===== src/rtl/axil_pkg.sv =====
// ---------------------------------------------------------------------------
// axil_pkg
// Shared definitions for the AXI4-Lite register file slice.
//   RESP_*  : AXI response encodings driven on BRESP / RRESP
//   clog2   : constant-foldable ceiling log2, used to size the register
//             index and the byte-offset field of the address
// ---------------------------------------------------------------------------
package axil_pkg;

  localparam logic [1:0] RESP_OKAY   = 2'b00;
  localparam logic [1:0] RESP_SLVERR = 2'b10;
  localparam logic [1:0] RESP_DECERR = 2'b11;

  // Smallest r such that 2**r >= value; value is at least 1.
  function automatic int clog2(input int value);
    int r;
    r = 0;
    for (int i = 0; i < 31; i++) begin
      if ((1 << i) < value) r = i + 1;
    end
    return r;
  endfunction

endpackage


===== src/rtl/axil_hold_slot.sv =====
// ---------------------------------------------------------------------------
// axil_hold_slot
// One-entry valid/ready holding register. A beat is captured when
// i_in_valid meets o_in_ready; the slot then reports full and refuses more
// beats until the consumer pops it. Ready is its own flop so the AXI READY
// outputs never depend combinationally on any input.
// Ports:
//   i_clk, i_rst          clock, asynchronous active-high reset
//   i_in_valid/o_in_ready producer handshake
//   i_data/o_data         beat captured / beat held
//   o_full                slot holds a beat
//   i_pop                 consumer takes the held beat (only while full)
// ---------------------------------------------------------------------------
module axil_hold_slot #(
  parameter int W = 32
) (
  input  logic         i_clk,
  input  logic         i_rst,
  input  logic         i_in_valid,
  output logic         o_in_ready,
  input  logic [W-1:0] i_data,
  output logic [W-1:0] o_data,
  output logic         o_full,
  input  logic         i_pop
);

  logic         r_full;
  logic         r_ready;
  logic [W-1:0] r_data;

  // Capture and release of the single beat. Ready is always the inverse of
  // full, so a capture and a pop can never fall on the same edge.
  always_ff @(posedge i_clk or posedge i_rst) begin
    if (i_rst) begin
      r_full  <= 1'b0;
      r_ready <= 1'b1;
      r_data  <= '0;
    end else if (i_in_valid && r_ready) begin
      r_full  <= 1'b1;
      r_ready <= 1'b0;
      r_data  <= i_data;
    end else if (i_pop) begin
      r_full  <= 1'b0;
      r_ready <= 1'b1;
    end
  end

  assign o_in_ready = r_ready;
  assign o_data     = r_data;
  assign o_full     = r_full;

endmodule


===== src/rtl/s_axil_register_file.sv =====
// ---------------------------------------------------------------------------
// s_axil_register_file
// AXI4-Lite slave with NUM_REG software-visible registers, also exported
// flat on REG_OUT for fabric logic. AW, W and AR beats are parked in
// one-entry slots; a write commits once AW and W are both held and the B
// channel is free, a read commits once AR is held and the R channel is free.
// Ports:
//   ACLK, ARESET              clock, asynchronous active-high reset
//   AW*/W*/B*                 write address, data and response channels
//   AR*/R*                    read address and data channels
//   REG_OUT                   register k at [k*DW +: DW]
// ---------------------------------------------------------------------------
module s_axil_register_file
  import axil_pkg::*;
#(
  parameter int S_AXI_DATA_WIDTH = 32,
  parameter int S_AXI_ADDR_WIDTH = 32,
  parameter int NUM_REG          = 16
) (
  input  logic                            ACLK,
  input  logic                            ARESET,
  input  logic [S_AXI_ADDR_WIDTH-1:0]     AWADDR,
  input  logic                            AWVALID,
  output logic                            AWREADY,
  input  logic [S_AXI_DATA_WIDTH-1:0]     WDATA,
  input  logic [S_AXI_DATA_WIDTH/8-1:0]   WSTRB,
  input  logic                            WVALID,
  output logic                            WREADY,
  output logic [1:0]                      BRESP,
  output logic                            BVALID,
  input  logic                            BREADY,
  input  logic [S_AXI_ADDR_WIDTH-1:0]     ARADDR,
  input  logic                            ARVALID,
  output logic                            ARREADY,
  output logic [S_AXI_DATA_WIDTH-1:0]     RDATA,
  output logic [1:0]                      RRESP,
  output logic                            RVALID,
  input  logic                            RREADY,
  output logic [NUM_REG*S_AXI_DATA_WIDTH-1:0] REG_OUT
);

  localparam int DW   = S_AXI_DATA_WIDTH;
  localparam int AW   = S_AXI_ADDR_WIDTH;
  localparam int NB   = DW / 8;
  localparam int IDXW = clog2(NUM_REG);
  localparam int BOFF = clog2(NB);
  localparam logic [AW-1:0] ADDR_LIMIT = AW'(NUM_REG * NB);

  logic [DW-1:0]    r_regs [NUM_REG];
  logic             r_bValid;
  logic [1:0]       r_bResp;
  logic             r_rValid;
  logic [1:0]       r_rResp;
  logic [DW-1:0]    r_rData;

  logic             w_awFull;
  logic             w_wFull;
  logic             w_arFull;
  logic [AW-1:0]    w_awAddr;
  logic [AW-1:0]    w_arAddr;
  logic [DW+NB-1:0] w_wBeat;
  logic [DW-1:0]    w_wData;
  logic [NB-1:0]    w_wStrb;
  logic             w_wrCommit;
  logic             w_rdCommit;
  logic             w_awOor;
  logic             w_arOor;
  logic [IDXW-1:0]  w_awIdx;
  logic [IDXW-1:0]  w_arIdx;

  axil_hold_slot #(.W(AW)) u_awSlot (
    .i_clk      (ACLK),
    .i_rst      (ARESET),
    .i_in_valid (AWVALID),
    .o_in_ready (AWREADY),
    .i_data     (AWADDR),
    .o_data     (w_awAddr),
    .o_full     (w_awFull),
    .i_pop      (w_wrCommit)
  );

  axil_hold_slot #(.W(DW + NB)) u_wSlot (
    .i_clk      (ACLK),
    .i_rst      (ARESET),
    .i_in_valid (WVALID),
    .o_in_ready (WREADY),
    .i_data     ({WSTRB, WDATA}),
    .o_data     (w_wBeat),
    .o_full     (w_wFull),
    .i_pop      (w_wrCommit)
  );

  axil_hold_slot #(.W(AW)) u_arSlot (
    .i_clk      (ACLK),
    .i_rst      (ARESET),
    .i_in_valid (ARVALID),
    .o_in_ready (ARREADY),
    .i_data     (ARADDR),
    .o_data     (w_arAddr),
    .o_full     (w_arFull),
    .i_pop      (w_rdCommit)
  );

  assign w_wData    = w_wBeat[DW-1:0];
  assign w_wStrb    = w_wBeat[DW +: NB];
  assign w_awOor    = (w_awAddr >= ADDR_LIMIT);
  assign w_arOor    = (w_arAddr >= ADDR_LIMIT);
  assign w_awIdx    = w_awAddr[BOFF +: IDXW];
  assign w_arIdx    = w_arAddr[BOFF +: IDXW];

  // A new response may be loaded while the previous one is being accepted
  // on the same edge, which keeps VALID high without a bubble.
  assign w_wrCommit = w_awFull && w_wFull && (!r_bValid || BREADY);
  assign w_rdCommit = w_arFull && (!r_rValid || RREADY);

  // Register array: byte-lane update on an in-range write commit only.
  always_ff @(posedge ACLK or posedge ARESET) begin
    if (ARESET) begin
      for (int k = 0; k < NUM_REG; k++) r_regs[k] <= '0;
    end else if (w_wrCommit && !w_awOor) begin
      for (int b = 0; b < NB; b++) begin
        if (w_wStrb[b]) r_regs[w_awIdx][8*b +: 8] <= w_wData[8*b +: 8];
      end
    end
  end

  // Write response: loaded on commit, held until BREADY accepts it.
  always_ff @(posedge ACLK or posedge ARESET) begin
    if (ARESET) begin
      r_bValid <= 1'b0;
      r_bResp  <= RESP_OKAY;
    end else if (w_wrCommit) begin
      r_bValid <= 1'b1;
      r_bResp  <= w_awOor ? RESP_SLVERR : RESP_OKAY;
    end else if (BREADY) begin
      r_bValid <= 1'b0;
    end
  end

  // Read response: samples the array before any same-edge write lands.
  always_ff @(posedge ACLK or posedge ARESET) begin
    if (ARESET) begin
      r_rValid <= 1'b0;
      r_rResp  <= RESP_OKAY;
      r_rData  <= '0;
    end else if (w_rdCommit) begin
      r_rValid <= 1'b1;
      r_rResp  <= w_arOor ? RESP_SLVERR : RESP_OKAY;
      r_rData  <= w_arOor ? '0 : r_regs[w_arIdx];
    end else if (RREADY) begin
      r_rValid <= 1'b0;
    end
  end

  assign BVALID = r_bValid;
  assign BRESP  = r_bResp;
  assign RVALID = r_rValid;
  assign RRESP  = r_rResp;
  assign RDATA  = r_rData;

  for (genvar k = 0; k < NUM_REG; k++) begin : g_regOut
    assign REG_OUT[k*DW +: DW] = r_regs[k];
  end

endmodule


===== config.mk =====
export PLATFORM = asap7
export DESIGN_NAME = s_axil_register_file
export DESIGN_NICKNAME = d
export VERILOG_FILES = /design/src/rtl/axil_pkg.sv /design/src/rtl/axil_hold_slot.sv /design/src/rtl/s_axil_register_file.sv
export SDC_FILE = /design/constraint.sdc
export NUM_CORES = 1
export LEC_CHECK = 0
export ABC_AREA = 1
export BUFFER_PORTS_ARGS = -buffer_cell BUFx2_ASAP7_75t_R
export CAP_MARGIN = 5
export CELL_PAD_IN_SITES_DETAIL_PLACEMENT = 1
export CELL_PAD_IN_SITES_GLOBAL_PLACEMENT = 1
export CORE_MARGIN = 1
export CORE_UTILIZATION = 35
export CORNER = BC
export DETAILED_ROUTE_END_ITERATION = 12
export GPL_TIMING_DRIVEN = 0
export PLACE_DENSITY = 0.68
export SYNTH_ARGS = -nofsm -noshare
export SYNTH_HDL_FRONTEND = slang
export SYNTH_SLANG_ARGS = --single-unit
export TNS_END_PERCENT = 1

===== constraint.sdc =====
# times in ps, capacitances in fF
create_clock -name ACLK -period 3540 [get_ports ACLK]
set_clock_uncertainty 15 [all_clocks]
set_input_delay 708 -clock ACLK [delete_from_list [all_inputs] [get_ports ACLK]]
set_output_delay 708 -clock ACLK [all_outputs]
set_load 1 [all_outputs]

==> results of run 1 <==
[worst paths after layout]
check | from | end | slack [ps] | cells after the start
setup / recovery | u_wSlot.o_in_ready$_DFFE_PP1P_ | WREADY | 2627 | 3
hold / removal | RRESP[1]$_DFFE_PP0P_ | RRESP[1]$_DFFE_PP0P_ | 26 | 1
setup reg to reg | u_awSlot.o_data[7]$_DFFE_PP0P_ | REG_OUT[274]$_DFFE_PP0P_ | 3257 | 9
hold reg to reg | RRESP[1]$_DFFE_PP0P_ | RRESP[1]$_DFFE_PP0P_ | 26 | 1
max in group asynchronous | ARESET | REG_OUT[194]$_DFFE_PP0P_ | 2640 | 5
min in group asynchronous | ARESET | REG_OUT[377]$_DFFE_PP0P_ | 635 | 2
[cells in the mapped netlist, drive strengths merged]
cell type / count
OAI21: 1121
DFFASRHQN: 650
INV: 614
NAND2: 409
AO21: 326
BUF: 305
AOI21: 163
OA21: 162
NOR2: 136
NAND3: 54
AND3: 37
AND2: 19
AND4: 4
TIEHI: 1
TIELO: 1
[final cells by class]
| type | count | share of cell area, % |
|---|---|---|
| multi-input cells | 2431 | 39.0 |
| flip-flops and latches | 650 | 37.0 |
| repair buffers | 667 | 7.83 |
| tie cells | 652 | 4.29 |
| inverters | 614 | 4.08 |
| plain buffers | 305 | 3.65 |
| clock buffers | 63 | 2.39 |
| well taps | 368 | 1.61 |
| clock inverters | 7 | 0.0833 |
[state kept, by name (all words and copies together) (netlist names)]
name and cells:
BRESP 1, u_awSlot.o_full 1, u_arSlot.o_in_ready 1, u_arSlot.o_full 1, u_awSlot.o_in_ready 1, RRESP 1, u_wSlot.o_data 36, u_wSlot.o_full 1
u_awSlot.o_data 30, u_wSlot.o_in_ready 1, REG_OUT 512, RDATA 32, u_arSlot.o_data 30, RVALID 1, BVALID 1
[worst register-to-register path: stages, from the launching register on]
cell,delay (ps)
DFFASRHQNx1,53
NAND2x1,17
NOR2x1,13
NAND2x1,13
NOR2x2,18
INVx2,11
NOR2x2,16
BUFx4f,31
NAND3x1,48
OAI21x1,33
[cells by family (layout without fill, tap and decap cells)]
family / Yosys count / after routing / share of synthesized area [%]
AOI/OAI and AO/OA: 1772 / 1772 / 34.9
buffers and inverters: 919 / 1656 / 9.22
DFF: 650 / 650 / 44.2
other: 2 / 652 / 0.0157
and+or+nand+nor: 659 / 659 / 11.6
[per-stage QoR]
stage	std cells	setup slack [ps]
floorplan	4652	1143
global placement	5673	595
detailed placement	5687	2600
CTS	5757	2614
global route	5757	2616
finish	5757	2627
[power by group]
group          internal [mW]  switching (mW)
clock network          0.126           0.106
registers              0.200          0.0153
logic                  0.166           0.368
[routing by layer]
layer / track usage [%] / vias up / wire (um) / share of wire, %
M1: - / 15000 / - / -
M5: 2.62 / 10 / 662 / 3.1
M7: 0.0628 / - / 11 / 0.051
M2: 32.2 / 26400 / 7850 / 37
M6: 0 / 2 / 8 / 0.037
M4: 5.38 / 522 / 2470 / 12
M3: 29.3 / 3049 / 10400 / 49
==> metrics.csv, run 1 <==
stage,metric,value,unit
critical_path,worst setup path class,reg2out,
die,Die ar.,1760,sq um
clocking,hold-fix buffers at CTS,0,
logic_synthesis,Cells after Synth,4002,
power_and_ir_drop,worst vdd ir,0.631,mV
die,number of core rows,147,
die,initial core utilization,35.2,%
logic_synthesis,post-synthesis cell area,557,sq um
logic_synthesis,top post-synthesis cells by area,"DFFASRHQNx1 44%, OAI21x1 23%, NAND2x1 6.0%",
cells_and_area,Register Area,246,sq um
hold_path,min-delay worst type,reg2reg,
timing,worst hold margin,25.8,ps
cells_and_area,fin util,42.1,%
critical_path,CP Data Required Time,2817,ps
timing,Final Hold Fails,0,
cells_and_area,Syn-to-layout area delta,19.3,%
clocking,Max H-tree Level,2,
power_and_ir_drop,PwrDens,1480,nW/um^2
critical_path,crit end category,output pin,
logic_synthesis,"Distinct cells, synth",27,
logic_synthesis,post-synth top area share,44.2,%
power_and_ir_drop,Final Power,0.982,mW
global_route,GRT Total Usage,14.2,%
critical_path,Worst path slowest cell,DFFASRHQNx1,
critical_path,CP dominant cell by count,BUFx2,
cells_and_area,most frequent cells in the layout,"1121 x OAI21x1, 886 x BUFx2, 650 x DFFASRHQNx1, 650 x TIEHIx1, 598 x INVx1",
clocking,total CTS buffers,39,
drt,drt pass-1 iters,5,
critical_path,WP buf/inv,3,
clocking,root buffer cell,BUFx8,
timing,worst rel slew slack,47.7,%
clocking,TritonCTS clock tree,done,
clocking,Clock Tree Buf Depth,3,
logic_synthesis,Mean Syn Cell Area,0.139,sq um
logic_synthesis,register area share after synthesis,44.2,%
power_and_ir_drop,Leak,337,nW
global_route,vias in the first global route,38500,
clocking,clk sink count,650,
clocking,post-CTS sizing,0,
timing,RSZ-0062 raised after global routing,false,
cells_and_area,post-layout net count,5467,
place,dpl hpwl,17600,um
die,chip width,41.9,um
critical_path,"Max FO, Critical Path",10,
logic_synthesis,post-synth top area cell,DFFASRHQNx1,
timing,max-slew violations,0,
critical_path,"CP delay by family, top",buffers and inverters,
cells_and_area,fillers,10100,
die,num ports,660,
run,Max Cap Viol,0,
cells_and_area,"most common cell after layout, fill and taps aside",OAI21x1,
logic_synthesis,Yosys reg bits,650,
place,I/O Buffers,653,
timing,final setup fails,0,
cells_and_area,Multi-input gate area,260,sq um
critical_path,crit path launch type,flop,
cells_and_area,post-route cell area,665,sq um
critical_path,crit path cell chain,"INVx1, BUFx2, BUFx2",
die,chip height,41.9,um
clocking,clock latency on the worst-skew pair,81,ps
timing,setup TNS,0,ps
outcome,outcome,completed,
drt,DR WL/cell,3.72,um
logic_synthesis,Yosys warnings,1,
critical_path,Worst EP arrival,190,ps
drt,Post-Route WL,21400,um
place,Final Wtd Congestion,0.632,
global_route,grt ovf,0,
drt,# DRC,0,
drt,drt via density,7.83,
drt,1st-iter DRT viols,848,
cells_and_area,share of layout cells above drive strength 1,23.7,%
die,Core Region,1580,sq um
place,placed inst area,649,sq um
global_route,largest net degree at the start of global routing,54,
clocking,setup bufs post-CTS,0,
global_route,first-pass GRT wire length,28800,um
drt,post-route ant nets,0,
timing,Final Cycle Share,25.8,%
critical_path,Critical Path Max Stage Delay,39,ps
timing,Tmin final,913,ps
timing,achievable frequency,1100,MHz
drt,Via Count,45100,
clocking,Worst-path clk slew,16,ps
cells_and_area,number of diodes,0,
timing,Tightest Pin Transition,167,ps
(Power assumes the default switching activity.)
==> run 2, diff against run 1 <==
--- a/config.mk
+++ b/config.mk
@@ -15,7 +15,7 @@
 export CORNER = BC
 export DETAILED_ROUTE_END_ITERATION = 12
 export GPL_TIMING_DRIVEN = 0
-export PLACE_DENSITY = 0.68
+export PLACE_DENSITY = 0.7
 export SYNTH_ARGS = -nofsm -noshare
 export SYNTH_HDL_FRONTEND = slang
 export SYNTH_SLANG_ARGS = --single-unit
==> constraint.sdc (replaced) <==
# times in ps, capacitances in fF
create_clock -name ACLK -period 750 [get_ports ACLK]
set_clock_uncertainty 15 [all_clocks]
set_input_delay 150 -clock ACLK [delete_from_list [all_inputs] [get_ports ACLK]]
set_output_delay 150 -clock ACLK [all_outputs]
set_load 1 [all_outputs]
==> run 2 against run 1 <==
Compared with the run above: the run now ends with max-slew violations unresolved; critical path depth is 3 higher; first-iteration DRC count is 2.4% lower; final cell count down 0.12%; total power grew to 4.7 times the previous value; combinational power increased to 4.7 times the previous value; utilization down 0.075 points; sequential cell count is the same; wire length shrank 0.90%; worst setup slack got worse by 2300 ps; sequential share of layout area grew 0.066 points; critical path type is now in2async.
==> metrics.csv, run 2 (synthesized netlist as in run 1, its figures left out) <==
stage,metric,value,unit
cells_and_area,Syn-to-layout area delta,19.1,%
timing,Final Hold Fails,0,
hold_path,min-delay worst type,reg2reg,
cells_and_area,number of diodes,0,
clocking,post-CTS sizing,0,
timing,setup TNS,0,ps
timing,achievable frequency,2440,MHz
cells_and_area,Multi-input gate area,260,sq um
die,number of core rows,147,
place,dpl hpwl,17300,um
drt,# DRC,0,
outcome,outcome,finished with violations,
cells_and_area,most frequent cells in the layout,"1121 x OAI21x1, 883 x BUFx2, 650 x DFFASRHQNx1, 650 x TIEHIx1, 598 x INVx1",
die,chip width,41.9,um
clocking,root buffer cell,BUFx8,
clocking,total CTS buffers,39,
cells_and_area,fillers,10100,
die,Core Region,1580,sq um
die,num ports,660,
clocking,hold-fix buffers at CTS,0,
drt,drt pass-1 iters,7,
critical_path,crit end category,asynchronous set/reset pin,
global_route,busiest grt layer,M2,
clocking,Clock Tree Buf Depth,3,
place,Setup WS pre-CTS,374,ps
drt,Via Count,44900,
cells_and_area,share of layout cells above drive strength 1,23.6,%
drt,1st-iter DRT viols,828,
drt,post-route ant nets,0,
clocking,clk sink count,650,
place,I/O Buffers,653,
cells_and_area,max reg flops,512,
global_route,first-pass GRT wire length,28600,um
die,Die ar.,1760,sq um
timing,worst rel slew slack,-24.5,%
drt,Post-Route WL,21200,um
timing,max-slew violations,94,
global_route,grt ovf,0,
drt,DR WL/cell,3.69,um
timing,Tightest Pin Transition,398,ps
cells_and_area,"most common cell after layout, fill and taps aside",OAI21x1,
power_and_ir_drop,PwrDens,6950,nW/um^2
timing,Final Cycle Share,54.7,%
clocking,clock latency on the worst-skew pair,78,ps
die,initial core utilization,35.2,%
timing,Worst Slack Setup Final,339,ps
cells_and_area,Register Area,246,sq um
timing,RSZ-0062 raised after global routing,false,
global_route,GRT M4 Usage,5.96,%
global_route,GRT M3 Usage,28.6,%
global_route,GRT Total Usage,14.1,%
critical_path,CP Data Required Time,833,ps
global_route,vias in the first global route,38400,
outcome,failing checks,max-slew violations,
global_route,M2 usage,31.4,%
global_route,largest net degree at the start of global routing,133,
cells_and_area,post-route cell area,664,sq um
critical_path,"Max FO, Critical Path",108,
place,placed inst area,647,sq um
power_and_ir_drop,worst vdd ir,2.74,mV
timing,final setup fails,0,
cells_and_area,fin util,42.0,%
die,chip height,41.9,um
drt,drt via density,7.82,
clocking,Worst-path clk slew,15,ps
timing,Tmin final,411,ps
critical_path,worst setup path class,in2async,
critical_path,Worst EP arrival,494,ps
place,Final Wtd Congestion,0.613,
clocking,TritonCTS clock tree,done,
power_and_ir_drop,Leak,336,nW
critical_path,crit path launch type,input pin,
clocking,Max H-tree Level,2,
clocking,setup bufs post-CTS,0,
power_and_ir_drop,Final Power,4.61,mW
cells_and_area,post-layout net count,5461,
run,Max Cap Viol,0,
-- run 2: cell count changes in the layout (fill, tap and decap cells not counted), sizes merged --
cell     change
BUF         -13
INV          +5
CKINVDC      +1
-- run 2: power by group --
| group | leakage [nW] | switching (mW) | internal, mW |
|---|---|---|---|
| Sequential | 66.2 | 0.0726 | 0.946 |
| Combinational | 254 | 1.73 | 0.783 |
| Clock | 15.8 | 0.511 | 0.571 |
| Total | 336 | 2.31 | 2.30 |
-- run 2: final timing paths --
path | startpoint | endpoint | slack (ps) | cells after the start
max | ARESET | u_awSlot.o_data[9]$_DFFE_PP0P_ | 339 | 6
min | RRESP[1]$_DFFE_PP0P_ | RRESP[1]$_DFFE_PP0P_ | 25 | 1
max reg2reg | u_arSlot.o_data[4]$_DFFE_PP0P_ | RDATA[7]$_DFFE_PP0P_ | 473 | 8
min reg2reg | RRESP[1]$_DFFE_PP0P_ | RRESP[1]$_DFFE_PP0P_ | 25 | 1
max in group ACLK | u_wSlot.o_in_ready$_DFFE_PP1P_ | WREADY | 390 | 3
min in group asynchronous | ARESET | u_arSlot.o_data[26]$_DFFE_PP0P_ | 64 | 2
-- run 2: metal layers --
| metal | wire [um] | up-vias |
|---|---|---|
| M1 | - | 15000 |
| M4 | 2730 | 537 |
| M7 | 36 | - |
| M3 | 10200 | 3109 |
| M6 | 13 | 4 |
| M2 | 7480 | 26300 |
| M5 | 767 | 10 |
-- run 2: area by class of cell --
| class | count | share of cell area [%] |
|---|---|---|
| clock inverter | 13 | 0.211 |
| buffer | 305 | 3.65 |
| multi-input combinational | 2431 | 39.1 |
| timing repair buffer | 661 | 7.66 |
| clock buffer | 56 | 2.26 |
| tie | 652 | 4.29 |
| sequential | 650 | 37.1 |
| tap | 368 | 1.62 |
| inverter | 614 | 4.11 |
-- run 2: stage by stage --
step	cells	hold WS [ps]
floorplan	4652	23.1
global placement	5673	24.6
detailed placement	5678	25.0
CTS	5747	25.2
global route	5750	26.6
finish	5750	24.9
-- run 2: worst max-delay path, cell delays in order --
cell,delay [ps]
BUFx2,19
INVx11,13
BUFx24,26
BUFx24,25
BUFx24,48
BUFx16f,25
